$ cat config.mk
export PLATFORM = asap7
export DESIGN_NAME = intersection_phase_scheduler
export DESIGN_NICKNAME = d
export VERILOG_FILES = /design/src/rtl/intersection_phase_scheduler.sv
export SDC_FILE = /design/constraint.sdc
export NUM_CORES = 1
export LEC_CHECK = 0
export ABC_CLOCK_PERIOD_IN_PS = 310
export BUFFER_PORTS_ARGS = -buffer_cell BUFx2_ASAP7_75t_R
export CELL_PAD_IN_SITES_DETAIL_PLACEMENT = 1
export CELL_PAD_IN_SITES_GLOBAL_PLACEMENT = 1
export CORE_MARGIN = 2
export CORE_UTILIZATION = 43
export CORNER = BC
export DETAILED_ROUTE_END_ITERATION = 6
export PLACE_DENSITY = 0.85
export SLEW_MARGIN = 40
export SYNTH_ARGS = -nofsm -noshare
export SYNTH_HDL_FRONTEND = slang
export SYNTH_SLANG_ARGS = --single-unit
$ cat constraint.sdc
# times in ps, capacitances in fF
create_clock -name clk -period 310 [get_ports clk]
set_clock_uncertainty 10 [all_clocks]
set_input_delay 77.5 -clock clk [delete_from_list [all_inputs] [get_ports clk]]
set_output_delay 77.5 -clock clk [all_outputs]
set_load 2 [all_outputs]
$ cat src/rtl/intersection_phase_scheduler.sv
// Demand-driven phase scheduler for a two-way intersection.
// Sequences NS/EW green, yellow and all-red clearance phases with
// vehicle-actuated green lengths and rest-in-green. Pedestrian requests
// are latched and served with a walk interval at the start of the next
// green for that direction. Emergency preemption parks the intersection
// in PRE_G, green for the requested direction.
module intersection_phase_scheduler #(
    parameter int GREEN_MIN = 10,
    parameter int GREEN_MAX = 24,
    parameter int YELLOW    = 4,
    parameter int ALL_RED   = 2,
    parameter int WALK      = 8,
    parameter int TW        = 5
) (
    input  logic       clk,
    input  logic       reset,
    input  logic       ns_car,
    input  logic       ew_car,
    input  logic       ped_ns_req,
    input  logic       ped_ew_req,
    input  logic       emerg_req,
    input  logic       emerg_dir,
    output logic       ns_red,
    output logic       ns_yellow,
    output logic       ns_green,
    output logic       ew_red,
    output logic       ew_yellow,
    output logic       ew_green,
    output logic       ns_walk,
    output logic       ew_walk,
    output logic       ped_ns_pending,
    output logic       ped_ew_pending,
    output logic       preempt_active,
    output logic [2:0] phase
);

    typedef enum logic [2:0] {
        NS_G  = 3'd0,
        NS_Y  = 3'd1,
        AR1   = 3'd2,
        EW_G  = 3'd3,
        EW_Y  = 3'd4,
        AR2   = 3'd5,
        PRE_G = 3'd6
    } state_t;

    // Terminal timer values: a phase ends when the timer reaches these.
    localparam logic [TW-1:0] GMIN_LAST = TW'(GREEN_MIN - 1);
    localparam logic [TW-1:0] GMAX_LAST = TW'(GREEN_MAX - 1);
    localparam logic [TW-1:0] Y_LAST    = TW'(YELLOW - 1);
    localparam logic [TW-1:0] AR_LAST   = TW'(ALL_RED - 1);
    // One extra bit so WALK = 2^TW still compares correctly.
    localparam logic [TW:0]   WALK_W    = (TW + 1)'(WALK);

    state_t          state_reg, state_next;
    logic [TW-1:0]   timer_reg, timer_next;
    logic            pre_dir_reg, pre_dir_next;

    // Per-direction pedestrian state, index 0 = NS, 1 = EW.
    logic [1:0]      ped_req;
    logic [1:0]      ped_pending;
    logic [1:0]      walk_lamp;

    logic            ns_cross;
    logic            ew_cross;
    logic            in_green;
    logic            timer_lt_walk;

    assign ped_req       = {ped_ew_req, ped_ns_req};
    assign ns_cross      = ew_car | ped_pending[1];
    assign ew_cross      = ns_car | ped_pending[0];
    assign in_green      = (state_reg == NS_G) || (state_reg == EW_G);
    assign timer_lt_walk = ({1'b0, timer_reg} < WALK_W);

    // Next-state decision, including preempt direction capture.
    always_comb begin
        state_next   = state_reg;
        pre_dir_next = pre_dir_reg;
        case (state_reg)
            NS_G: begin
                if (emerg_req && emerg_dir) begin
                    state_next = NS_Y;
                end else if (emerg_req) begin
                    state_next   = PRE_G;
                    pre_dir_next = 1'b0;
                end else if (ns_cross && !ns_car && (timer_reg >= GMIN_LAST)) begin
                    state_next = NS_Y;
                end else if (ns_cross && (timer_reg == GMAX_LAST)) begin
                    state_next = NS_Y;
                end
            end
            NS_Y: begin
                if (timer_reg == Y_LAST) state_next = AR1;
            end
            AR1: begin
                if (timer_reg == AR_LAST) begin
                    if (emerg_req) begin
                        state_next   = PRE_G;
                        pre_dir_next = emerg_dir;
                    end else begin
                        state_next = EW_G;
                    end
                end
            end
            EW_G: begin
                if (emerg_req && !emerg_dir) begin
                    state_next = EW_Y;
                end else if (emerg_req) begin
                    state_next   = PRE_G;
                    pre_dir_next = 1'b1;
                end else if (ew_cross && !ew_car && (timer_reg >= GMIN_LAST)) begin
                    state_next = EW_Y;
                end else if (ew_cross && (timer_reg == GMAX_LAST)) begin
                    state_next = EW_Y;
                end
            end
            EW_Y: begin
                if (timer_reg == Y_LAST) state_next = AR2;
            end
            AR2: begin
                if (timer_reg == AR_LAST) begin
                    if (emerg_req) begin
                        state_next   = PRE_G;
                        pre_dir_next = emerg_dir;
                    end else begin
                        state_next = NS_G;
                    end
                end
            end
            PRE_G: begin
                if (!emerg_req) state_next = pre_dir_reg ? EW_Y : NS_Y;
            end
            default: begin
                // Illegal encoding: recover to NS_G; the state change clears the timer.
                state_next = NS_G;
            end
        endcase
    end

    // Phase timer: restart on any state change, saturate in green.
    always_comb begin
        timer_next = timer_reg + 1'b1;
        if (state_next != state_reg) begin
            timer_next = '0;
        end else if (in_green && (timer_reg == GMAX_LAST)) begin
            timer_next = timer_reg;
        end
    end

    // State, timer and preempt direction registers.
    always_ff @(posedge clk) begin
        if (reset) begin
            state_reg   <= NS_G;
            timer_reg   <= '0;
            pre_dir_reg <= 1'b0;
        end else begin
            state_reg   <= state_next;
            timer_reg   <= timer_next;
            pre_dir_reg <= pre_dir_next;
        end
    end

    genvar gi;
    generate
        for (gi = 0; gi < 2; gi++) begin : g_ped
            localparam state_t GREEN_ST = (gi == 0) ? NS_G : EW_G;
            localparam state_t ENTRY_ST = (gi == 0) ? AR2 : AR1;

            logic pending_reg;
            logic walk_flag_reg;
            logic serve_entry;

            // Only the normal clearance path serves pedestrians; PRE_G never does.
            assign serve_entry = (state_reg == ENTRY_ST) && (state_next == GREEN_ST);

            // Latch requests; hand them to the walk flag on entry to the serving green.
            always_ff @(posedge clk) begin
                if (reset) begin
                    pending_reg   <= 1'b0;
                    walk_flag_reg <= 1'b0;
                end else if (serve_entry) begin
                    pending_reg   <= 1'b0;
                    walk_flag_reg <= pending_reg | ped_req[gi];
                end else begin
                    pending_reg   <= pending_reg | ped_req[gi];
                    walk_flag_reg <= (state_next == GREEN_ST) ? walk_flag_reg : 1'b0;
                end
            end

            assign ped_pending[gi] = pending_reg;
            assign walk_lamp[gi]   = (state_reg == GREEN_ST) && walk_flag_reg && timer_lt_walk;
        end
    endgenerate

    // Moore lamp decode from registered state and preempt direction.
    always_comb begin
        ns_red    = 1'b0;
        ns_yellow = 1'b0;
        ns_green  = 1'b0;
        ew_red    = 1'b0;
        ew_yellow = 1'b0;
        ew_green  = 1'b0;
        case (state_reg)
            NS_G: begin
                ns_green = 1'b1;
                ew_red   = 1'b1;
            end
            NS_Y: begin
                ns_yellow = 1'b1;
                ew_red    = 1'b1;
            end
            AR1, AR2: begin
                ns_red = 1'b1;
                ew_red = 1'b1;
            end
            EW_G: begin
                ew_green = 1'b1;
                ns_red   = 1'b1;
            end
            EW_Y: begin
                ew_yellow = 1'b1;
                ns_red    = 1'b1;
            end
            PRE_G: begin
                ns_green = !pre_dir_reg;
                ns_red   = pre_dir_reg;
                ew_green = pre_dir_reg;
                ew_red   = !pre_dir_reg;
            end
            default: begin
                ns_red = 1'b1;
                ew_red = 1'b1;
            end
        endcase
    end

    assign ns_walk        = walk_lamp[0];
    assign ew_walk        = walk_lamp[1];
    assign ped_ns_pending = ped_pending[0];
    assign ped_ew_pending = ped_pending[1];
    assign preempt_active = (state_reg == PRE_G);
    assign phase          = state_reg;

endmodule

* Word-level counts from Yosys, hierarchy flattened *
Index checks and enable logic that the tools add are counted.

word-level totals
  output and inout bits = 14
  flip-flop bits (word level) = 13
  logic and storage cells = 97
  bits of input ports = 8

cells by class
  $lt $le $gt $ge = 2
  equality and inequality tests = 19
  $add $sub $neg = 1
  bitwise gates (word level) = 4
  muxes and demuxes = 34
  reduce and logical (&&, ||, !) cells = 30

operator list
  cell                                                                number
  2-to-1 mux 3 bit                                                    16
  one-hot mux 3 bit (7 select lines)                                  1
  logical AND 1 bit                                                   15
  2-to-1 mux 1 bit                                                    12
  != test 2 bit (second input constant)                               6
  OR reduction 2 bit                                                  6
  equality test 3 x 2 -> 1 bit (second input constant)                3
  equality test 3 bit (second input constant)                         3
  one-hot mux 1 bit (2 select lines)                                  4
  AND reduction 7 bit                                                 1
  logical NOT 3 bit                                                   2
  adder 5 x 1 -> 5 bit (second input constant)                        1
  equality test 5 x 1 -> 1 bit (second input constant)                1
  equality test 5 x 2 -> 1 bit (second input constant)                1
  equality test 5 bit (second input constant)                         1
  greater-or-equal comparator 5 x 4 -> 1 bit (second input constant)  1
  < comparator 5 x 4 -> 1 bit (second input constant)                 1
  logical NOT 1 bit                                                   4
  != test 2 x 1 -> 1 bit (second input constant)                      2
  bitwise OR 1 bit                                                    4
  equality test 3 x 1 -> 1 bit (second input constant)                1
  != test 3 bit                                                       1
  one-hot mux 1 bit (3 select lines)                                  1
  nonzero test 3 bit                                                  1
  logical OR 1 bit                                                    1

* Logic depth before layout (Yosys ltp) *
Gate-level depths: netlist (run 1).

  depth after elaboration = 10
  gate-level depth with buffers = 9
  depth with buffers taken out = 7

* Worst setup path after synthesis (run 1) *
No wires, ideal clock.

  kind = input -> register
  start point = input port emerg_req
  end point = register timer_reg[2]
  stages on the path = 8
  setup time = 14.8 ps
  data arrival time = 227.4 ps
  setup slack = 57.8 ps
  path buffers = 1
  data required time = 285.2 ps
  cell sequence = BUFx6f AO21x1 AO22x1 AO21x1 AO221x1 NOR2x1 XNOR2x2 AND5x1

on the way
  longest elaborated chain between the ends = 5
  elaborated cells between the ends (all ways) = 14
  classes of those cells = eq/ne (1); mux (10); reduce/logical (3)

ends and longest elaborated chain
  item                                      RTL line  RTL
  start, declared                           21        input logic emerg_req,
  2-to-1 mux 3 bit (tied with other cells)  108       end else if (emerg_req) begin
  2-to-1 mux 3 bit (on tied branches)       -
  one-hot mux 3 bit (7 select lines) *      79        case (state_reg)
  != test 3 bit *                           143       if (state_next != state_reg) begin
  OR reduction 2 bit (no line) *            -
  end signal, assigned                      158       timer_reg <= timer_next;
  end, declared                             56        logic [TW-1:0] timer_reg, timer_next;

Mark *: on every way between the ends. The rest lies on a longest branch, timed or not.
A chain may end at the register's enable or synchronous reset.

* Final worst setup path (run 1) *
  start point = register state_reg[2], in the netlist phase[2]
  end point = output port ns_walk

on the way
  longest elaborated chain between the ends = 3

ends and longest elaborated chain
  item                             RTL line  RTL
  start, declared                  55        state_t state_reg, state_next;
  start signal, assigned           157       state_reg <= state_next;
  logical NOT 3 bit                191       assign walk_lamp[gi] = (state_reg == GREEN_ST) && walk_flag_reg && timer_lt_walk;
  logical AND 1 bit (2 in series)  191
  end, declared                    29        output logic ns_walk,

No other way between the ends.

==> results.md, run 1 <==
- Fin Hold WS: 39.8 ps
- Largest net degree at the start of global routing: 15
- # diodes: 0
- Hold path startpoint: g_ped[1].walk_flag_reg
- CP required: about 220 ps
- Synth Warn #: 1
- GPL Wtd Cong: a little over 0.5
- Sw power: approximately 0.000084 W
- Clock latency on the worst-skew pair: 32 ps
- Hold depth: 2
- CP Capture Type: primary output
- Max Fclk: ~3.4 GHz
- GR Overflow Total: 0
- # nets final: 176
- Port Buffers: 21
- Post-CTS resize count: 0
- Rows: 22
- Worst path max stage delay: about 70 ps
- Max_slew headroom: around three quarters
- CTS sink count: 13
- Fin worst setup slack: roughly 18 ps
- H-tree levels: 1
- Post-CTS Hold Buffers: 0
- Synth top area share: approximately 22%
- Switching Fraction: between 30 and 40%
- Setup TNS: 0 ps
- Ys async rst share: 0%
- Ratio of cells with drive above 1 in the final layout: between 30% and 40%
- Die W: 10.3 µm
- Die area: between 100 and 150 µm²
- CP arrival: around 200 ps
- Vias in the first global route: between 1,000 and 1,500
- Worst slack at placement: between 30 and 40 ps
- Hpwl dp: around 330 µm
- Clock buffer depth: 2
- Area growth syn-to-layout: 13.2%
- DP Area: approximately 19 µm²
- RSZ-0062 raised after global routing: no
- Instance count on the critical path: 4
- Multi-input logic area: between 10 and 15 µm²
- Top post-synthesis cells by area: DFFHQNx1, AO21x1, NOR2x1
- Fillers: between 200 and 300
- Peak supply drop: 3.22 mV
- Post-route clock period utilization: a little over nine tenths
- Max_cap viols: 0
- Cell at the slowest stage of the critical path: DFFHQNx1
- I/O pins: 22
- CP Launch Type: flop
- WP buf/inv: 2
- Worst slew pin tran: between 80 and 90 ps
- Starting density of the core: a little under half
- Largest register FFs: 5
- Leak: 12.5 nW
- RR Startpoint: timer_reg[2]
- Outcome: complete, no violations
- Largest area contributor in the netlist: DFFHQNx1
- Avg Cell Area, Syn: 0.113 µm²
- Slew Limit Fails: 0
- Synth cell types: 30
- Routed WL per cell: a little under 2 µm
- CTS tree: done
- Final ANT Viol Nets: 0
- Post-route cell area: slightly below 20 µm²
- Seq/Total Area, Yosys: between 20 and 25%
- CTS clk-pin slew, worst paths: between 20 and 25 ps
- Seq cells post-synth: 13
- Combinational power share: around 40%
- Pre-antenna DRT Iters: 2
- Seq. cell area: 3.79 µm²
- WL final: 407 µm
- Global-route wire length before repair: between 600 and 700 µm
- Min cycle time layout: just under 300 ps
- Number of buffers created by CTS: 3
- Max FO, Critical Path: 12
- Min-delay worst type: reg2reg
- Setup-failing EPs final: 0
- Sequential share of power: between 30% and 40%
- Hold Vio Cnt, Final: 0
- Internal power: roughly 0.00015 W
- Remaining DRCs: 0
- WS Path Type: reg2out
- Worst path top cell family by delay: flip-flops
- Setup bufs post-CTS: 0
- CP startpoint: phase[2]
- Area of the core: around 37 µm²
- Synthesized area: 17.0 µm²
- Reg2Reg Depth: 7
- Die H: between 10 and 15 µm
- Main synth FF type: DFFHQNx1
- Initial DRC count: 37
- Root Driver: BUFx2
- Synthesized instance count: 150
- Vias: around 1,400
- Syn_nets: 158
- Total GRT Usage: under 10%
- Pwr per Cell Area: 12,300 nW/µm²
- Number of vias per cell: approximately 6.5
- Power share of the clock group: 24.5%
- Worst-path cell chain: BUFx3 -> AND3x1 -> AND4x2 -> BUFx2
==> kinds of logic after synthesis <==
family | after synthesis | synth area share (%)
compound gates | 39 | 25.7
flops | 13 | 22.3
simple gates | 60 | 33.4
xor+xnor | 5 | 4.81
buf+inv | 33 | 13.7
==> placed cells by master (no fill, tap or decap), types with 2 or more instances in the layout <==
cell type	count
AND5x1	5
AND4x2	5
NAND2x1	9
OR2x2	2
XNOR2x2	3
AND2x2	6
OR3x1	4
OA211x2	4
AOI22x1	2
DFFHQNx1	13
BUFx3	5
AO21x1	14
BUFx2	24
INVx1	20
AO221x1	4
AND3x1	11
OA21x2	10
AOI221x1	2
AOI21x1	2
AND4x1	2
NOR2x1	12
==> cells in the mapped netlist (3+ instances only) <==
master / count
AND2x2: 6
AO221x1: 4
AND4x2: 5
AND5x1: 5
BUFx6f: 6
AND3x1: 11
AO21x1: 14
XNOR2x2: 3
INVx1: 20
OA21x2: 10
DFFHQNx1: 13
NOR2x1: 12
NAND2x1: 9
OA211x2: 4
OR3x1: 4
BUFx2: 4
==> worst reg2reg max path: stages (launching register included) <==
cell and delay [ps]:
DFFHQNx1 50, AND3x2 29, AND3x1 38, AO221x1 32, AO21x1 12, OA211x2 26, XNOR2x1 22, AND5x1 34
==> metal layers <==
metal  wire length [µm]  track usage (%)  vias to the layer above
M7                    0                0                        -
M6                    0                0                        0
M5                   14             1.34                        0
M4                   31             1.41                       19
M3                  212             10.0                       73
M2                  148             9.62                      734
M1                    -                -                      555
==> power groups by stage <==
| stage | Sequential [W] | Combinational, W | Clock, W |
|---|---|---|---|
| global placement | 0.0000854 | 0.0000941 | 0 |
| finish | 0.0000833 | 0.0000954 | 0.0000581 |
| global route | 0.0000838 | 0.000100 | 0.0000602 |
| detailed placement | 0.0000856 | 0.0000956 | 0 |
| floorplan | 0.0000758 | 0.0000946 | 0 |
| CTS | 0.0000831 | 0.0000959 | 0.0000584 |
==> stage by stage <==
stage	std cells	utilization, %	power (W)
CTS	211	52.1	0.000238
finish	211	52.1	0.000237
global route	211	52.1	0.000244
detailed placement	207	50.9	0.000181
global placement	207	50.9	0.000180
floorplan	150	-	0.000170
==> path summary, 6_finish.rpt <==
check | endpoint | slack (ps)
worst min register to register | g_ped[1].walk_flag_reg | 40
worst max-delay path | ns_walk | 18
worst max register to register | timer_reg[3] | 51
worst min-delay path | g_ped[1].walk_flag_reg | 40
==> area by class of cell <==
cell class | instances | area share, %
timing repair buffer | 26 | 10.2
multi-input combinational | 104 | 56.4
clock buffer | 4 | 2.35
tap | 44 | 6.68
inverter | 20 | 4.55
sequential | 13 | 19.7
(Power assumes the default switching activity.)
==> run 2: changes to the inputs <==
CELL_PAD_IN_SITES_DETAIL_PLACEMENT = 0   (was 1)
==> results.md, run 2 (same netlist as run 1, synthesis figures left out) <==
- Commonest non-fill, non-tap cell in the layout: BUFx2 (unchanged)
- Die H: 10.3 µm (unchanged)
- Vias in the first global route: 1,274 (was 1,354)
- WL final: 367 µm (was 407 µm)
- Pre-antenna DRT Iters: 2 (unchanged)
- Die area: 106 µm² (unchanged)
- Min-delay worst type: reg2reg (unchanged)
- Sequential share of power: 38.5% (was 35.2%)
- Worst slew pin tran: 82.7 ps (was 84.3 ps)
- Largest register FFs: 5 (unchanged)
- Clock latency on the worst-skew pair: 31 ps (was 32 ps)
- Port Buffers: 21 (unchanged)
- Hold depth: 2 (unchanged)
- Slew Limit Fails: 0 (unchanged)
- Final ANT Viol Nets: 0 (unchanged)
- Root Driver: BUFx2 (unchanged)
- CTS tree: done (unchanged)
- Outcome: complete, no violations (unchanged)
- Setup TNS: 0 ps (unchanged)
- CP startpoint: phase[2] (unchanged)
- Area of the core: 36.9 µm² (unchanged)
- Clock buffer depth: 2 (unchanged)
- Number of vias per cell: 6.57 (was 6.55)
- Pwr per Cell Area: 11,400 nW/µm² (was 12,300 nW/µm²)
- Sw power: 0.0000815 W (was 0.0000844 W)
- CP required: 223 ps (about the same)
- I/O pins: 22 (unchanged)
- CP Capture Type: primary output (unchanged)
- WS Path Type: reg2out (unchanged)
- Setup-failing EPs final: 0 (unchanged)
- Power share of the clock group: 17.7% (was 24.5%)
- Post-CTS resize count: 0 (unchanged)
- Initial DRC count: 10 (was 37)
- Reg2Reg Depth: 7 (unchanged)
- Commonest cells after routing, fill and taps aside: BUFx2, INVx1, AO21x1, DFFHQNx1, NOR2x1 (unchanged)
- Total GRT Usage: 4.18% (was 4.67%)
- # nets final: 176 (unchanged)
- Fin Hold WS: 39.4 ps (was 39.8 ps)
- Area growth syn-to-layout: 12.3% (was 13.2%)
- CP Launch Type: flop (unchanged)
- Largest net degree at the start of global routing: 15 (unchanged)
- Overall power: 0.000217 W (was 0.000237 W)
- Post-route clock period utilization: 93.4% (was 94.3%)
- Hold Vio Cnt, Final: 0 (unchanged)
- Hpwl dp: 299 µm (was 332 µm)
- Max_slew headroom: 74.2% (was 73.6%)
- Setup bufs post-CTS: 0 (unchanged)
- R2R setup slack: 53 ps (was 51 ps)
- Post-CTS Hold Buffers: 0 (unchanged)
- Die W: 10.3 µm (unchanged)
- GR Overflow Total: 0 (unchanged)
- Global-route wire length before repair: 600 µm (was 662 µm)
- CTS clk-pin slew, worst paths: 18 ps (was 21 ps)
- RR Startpoint: timer_reg[2] (unchanged)
- Max Fclk: 3.45 GHz (was 3.42 GHz)
- CTS sink count: 13 (unchanged)
- Max FO, Critical Path: 12 (unchanged)
- Worst setup endpoint: ns_walk (unchanged)
- Fillers: 197 (was 295)
- Rows: 22 (unchanged)
- Routed WL per cell: 1.74 µm (was 1.93 µm)
- Leak: 12.3 nW (was 12.5 nW)
- GPL Wtd Cong: 0.509 (unchanged)
- Remaining DRCs: 0 (unchanged)
- Switching Fraction: 37.6% (was 35.6%)
- Fin worst setup slack: 20.3 ps (was 17.8 ps)
- CP arrival: 202 ps (was 205 ps)
- Vias: 1,387 (was 1,381)
- Min cycle time layout: 290 ps (was 292 ps)
- Starting density of the core: 46.0% (unchanged)
- # diodes: 0 (unchanged)
- Max_cap viols: 0 (unchanged)
- RSZ-0062 raised after global routing: no (unchanged)
- Peak supply drop: 2.77 mV (was 3.22 mV)
- Ratio of cells with drive above 1 in the final layout: 38.9% (unchanged)
- Worst slack at placement: 40.3 ps (was 39.2 ps)
- Internal power: 0.000135 W (was 0.000152 W)
- H-tree levels: 1 (unchanged)
- Number of buffers created by CTS: 3 (unchanged)
- Worst r2r dst: timer_reg[4] (was timer_reg[3])
- Combinational power share: 43.8% (was 40.3%)
run 2: cell count changes in the layout (fill, tap and decap cells not counted):
cell,change
BUFx12,-1
BUFx2,+1
run 2: metrics by stage:
step	cell area [µm²]	std cells	util, %
2_1_floorplan	17.0	150	-
6_report	19.1	211	51.7
4_1_cts	19.1	211	51.7
3_3_place_gp	18.8	207	50.9
5_1_grt	19.1	211	51.7
3_5_place_dp	18.8	207	50.9
run 2: routing by layer:
| metal | wire length [µm] | global-route usage [%] | share of wire (%) |
|---|---|---|---|
| M2 | 135 | 8.52 | 37 |
| M3 | 185 | 8.52 | 50 |
| M4 | 33 | 1.89 | 9.0 |
| M5 | 12 | 1.30 | 3.3 |
| M6 | 0 | 0 | 0 |
| M7 | 0 | 0 | 0 |
run 2: critical path: stages, from the launching register on:
cell      delay (ps)
DFFHQNx1          69
BUFx3             27
AND3x1            29
AND4x2            27
BUFx2             15
run 2: how the worst min path moves through the flow:
stage / slack, ps / start / endpoint
after floorplan: 36 / ped_ns_pending / ped_ns_pending
after global placement: 39 / g_ped[1].walk_flag_reg / g_ped[1].walk_flag_reg
after detailed placement: 39 / g_ped[1].walk_flag_reg / g_ped[1].walk_flag_reg
after CTS: 40 / g_ped[1].walk_flag_reg / g_ped[1].walk_flag_reg
after global routing: 41 / g_ped[1].walk_flag_reg / g_ped[1].walk_flag_reg
final: 39 / g_ped[1].walk_flag_reg / g_ped[1].walk_flag_reg
run 2: area by class of cell:
cell class              instances  area [µm²]  area share (%)
well taps                      44        1.28            6.73
repair buffers                 26        1.97            10.3
inverters                      20       0.875            4.59
clock buffers                   4       0.292            1.53
flip-flops and latches         13        3.79            19.9
multi-input cells             104        10.8            56.9
run 2: power groups by stage:
stage | sequential [W] | clock (W) | combinational [W]
floorplan | 0.0000758 | 0 | 0.0000946
global placement | 0.0000854 | 0 | 0.0000941
detailed placement | 0.0000853 | 0 | 0.0000948
CTS | 0.0000831 | 0.0000388 | 0.0000951
global route | 0.0000839 | 0.0000410 | 0.0000990
finish | 0.0000833 | 0.0000384 | 0.0000947
==> run 3: changes to the inputs <==
GPL_TIMING_DRIVEN = 0   (was default)
==> results.md, run 3 (same netlist as run 1, synthesis figures left out) <==
- Clock latency on the worst-skew pair: 31 ps (about the same)
- Max_slew headroom: 86.1% (was 74.2%)
- Final ANT Viol Nets: 0 (unchanged)
- Initial DRC count: 33 (was 10)
- Remaining DRCs: 0 (unchanged)
- CTS clk-pin slew, worst paths: 19 ps (was 18 ps)
- # nets final: 182 (was 176)
- Final Non-Filler Cells: 217 (was 211)
- Seq. cell area: 3.79 µm² (unchanged)
- Area growth syn-to-layout: 18.4% (was 12.3%)
- Max FO, Critical Path: 10 (was 12)
- Root Driver: BUFx2 (unchanged)
- H-tree levels: 1 (unchanged)
- Area of the core: 36.9 µm² (unchanged)
- M4 usage: 1.60% (was 1.89%)
- Commonest non-fill, non-tap cell in the layout: BUFx2 (unchanged)
- M2 usage: 9.41% (was 8.52%)
- Overall power: 0.000244 W (was 0.000217 W)
- # diodes: 0 (unchanged)
- Total GRT Usage: 4.33% (was 4.18%)
- Slew Limit Fails: 0 (unchanged)
- Reg2Reg Depth: 9 (was 7)
- Die H: 10.3 µm (unchanged)
- Peak supply drop: 3.10 mV (was 2.77 mV)
- Placed cell count: 213 (was 207)
- Pwr per Cell Area: 12,100 nW/µm² (was 11,400 nW/µm²)
- Vias in the first global route: 1,316 (was 1,274)
- WS Path Type: reg2out (unchanged)
- GR peak layer: M2 (unchanged)
- Leak: 13.8 nW (was 12.3 nW)
- Die area: 106 µm² (unchanged)
- Fin Hold WS: 40.2 ps (was 39.4 ps)
- CP startpoint: phase[0] (was phase[2])
- Fillers: 210 (was 197)
- Pre-antenna DRT Iters: 3 (was 2)
- Max Fclk: 3.57 GHz (was 3.45 GHz)
- Vias: 1,399 (was 1,387)
- GRT M3 Usage: 8.63% (was 8.52%)
- Setup-failing EPs final: 0 (unchanged)
- R2R setup slack: 58 ps (was 53 ps)
- RR Startpoint: timer_reg[3] (was timer_reg[2])
- Max_cap viols: 0 (unchanged)
- RSZ-0062 raised after global routing: no (unchanged)
- Rows: 22 (unchanged)
- Routed WL per cell: 1.72 µm (was 1.74 µm)
- Worst slack at placement: 45.3 ps (was 40.3 ps)
- CP Launch Type: flop (unchanged)
- Number of vias per cell: 6.45 (was 6.57)
- Hold path startpoint: g_ped[1].walk_flag_reg (unchanged)
- Hold depth: 2 (unchanged)
- CP required: 223 ps (about the same)
- GR Overflow Total: 0 (unchanged)
- CP Capture Type: primary output (unchanged)
- Starting density of the core: 46.0% (unchanged)
- Setup TNS: 0 ps (unchanged)
- Worst r2r dst: timer_reg[4] (unchanged)
- Post-route clock period utilization: 90.5% (was 93.4%)
- Global-route wire length before repair: 617 µm (was 600 µm)
- Fin worst setup slack: 29.5 ps (was 20.3 ps)
- Worst slew pin tran: 44.6 ps (was 82.7 ps)
- Largest register FFs: 5 (unchanged)
- Ratio of cells with drive above 1 in the final layout: 41.0% (was 38.9%)
- Port Buffers: 19 (was 21)
- Multi-input logic area: 10.8 µm² (unchanged)
- Die W: 10.3 µm (unchanged)
- Number of buffers created by CTS: 3 (unchanged)
- Min cycle time layout: 280 ps (was 290 ps)
- CP arrival: 193 ps (was 202 ps)
- Outcome: complete, no violations (unchanged)
- Clock buffer depth: 2 (unchanged)
- CTS tree: done (unchanged)
- CTS sink count: 13 (unchanged)
- Largest net degree at the start of global routing: 11 (was 15)
- GPL Wtd Cong: 0.500 (was 0.509)
- Commonest cells after routing, fill and taps aside: BUFx2, INVx1, AO21x1, DFFHQNx1, NOR2x1 (unchanged)
- WL final: 374 µm (was 367 µm)
- Post-CTS Hold Buffers: 0 (unchanged)
- Post-CTS resize count: 0 (unchanged)
- Min-delay worst type: reg2reg (unchanged)
- Hold EP: g_ped[1].walk_flag_reg (unchanged)
- Setup bufs post-CTS: 0 (unchanged)
- I/O pins: 22 (unchanged)
- Hpwl dp: 302 µm (was 299 µm)
- Hold Vio Cnt, Final: 0 (unchanged)
run 3: cell types whose count changed in the layout (fill, tap and decap cells not counted), sizes merged:
cell	change
BUF	+6
run 3: routing by layer:
| metal | part of all wire, % | vias up | wire length (µm) |
|---|---|---|---|
| M3 | 50 | 71 | 186 |
| M6 | 0 | 0 | 0 |
| M1 | - | 565 | - |
| M5 | 3.2 | 0 | 12 |
| M4 | 7.8 | 21 | 29 |
| M7 | 0 | - | 0 |
| M2 | 39 | 742 | 144 |
run 3: cell type report:
| type | instances | share of cell area, % |
|---|---|---|
| timing repair buffer | 19 | 6.89 |
| tap | 44 | 6.39 |
| inverter | 20 | 4.35 |
| buffer | 13 | 7.26 |
| clock buffer | 4 | 2.25 |
| multi-input combinational | 104 | 54.0 |
| sequential | 13 | 18.9 |
run 3: worst max-delay path by stage:
| stage | end | cells past startpoint |
|---|---|---|
| floorplan | timer_reg[2] | 8 |
| global placement | timer_reg[3] | 8 |
| detailed placement | timer_reg[4] | 8 |
| CTS | ew_red | 7 |
| global route | ew_red | 7 |
| finish | ew_red | 7 |
run 3: metrics by stage:
| step | util (%) | instance area (µm²) |
|---|---|---|
| after global routing | 54.5 | 20.1 |
| after detailed placement | 53.2 | 19.6 |
| after floorplan | - | 17.0 |
| after global placement | 53.2 | 19.6 |
| after CTS | 54.5 | 20.1 |
| final | 54.5 | 20.1 |
run 3: critical path: stages (launching register included):
cell and delay [ps]:
DFFHQNx1 38, BUFx3 19, BUFx2 26, AND3x1 20, BUFx2 17, AOI22x1 11
NAND2x1 12, BUFx2 16
run 3: power breakdown:
part / internal (W) / leakage (nW) / switching [W]
combinational: 0.0000546 / 11.4 / 0.0000581
sequential: 0.0000703 / 2.12 / 0.00000355
clock: 0.0000347 / 0.359 / 0.0000228
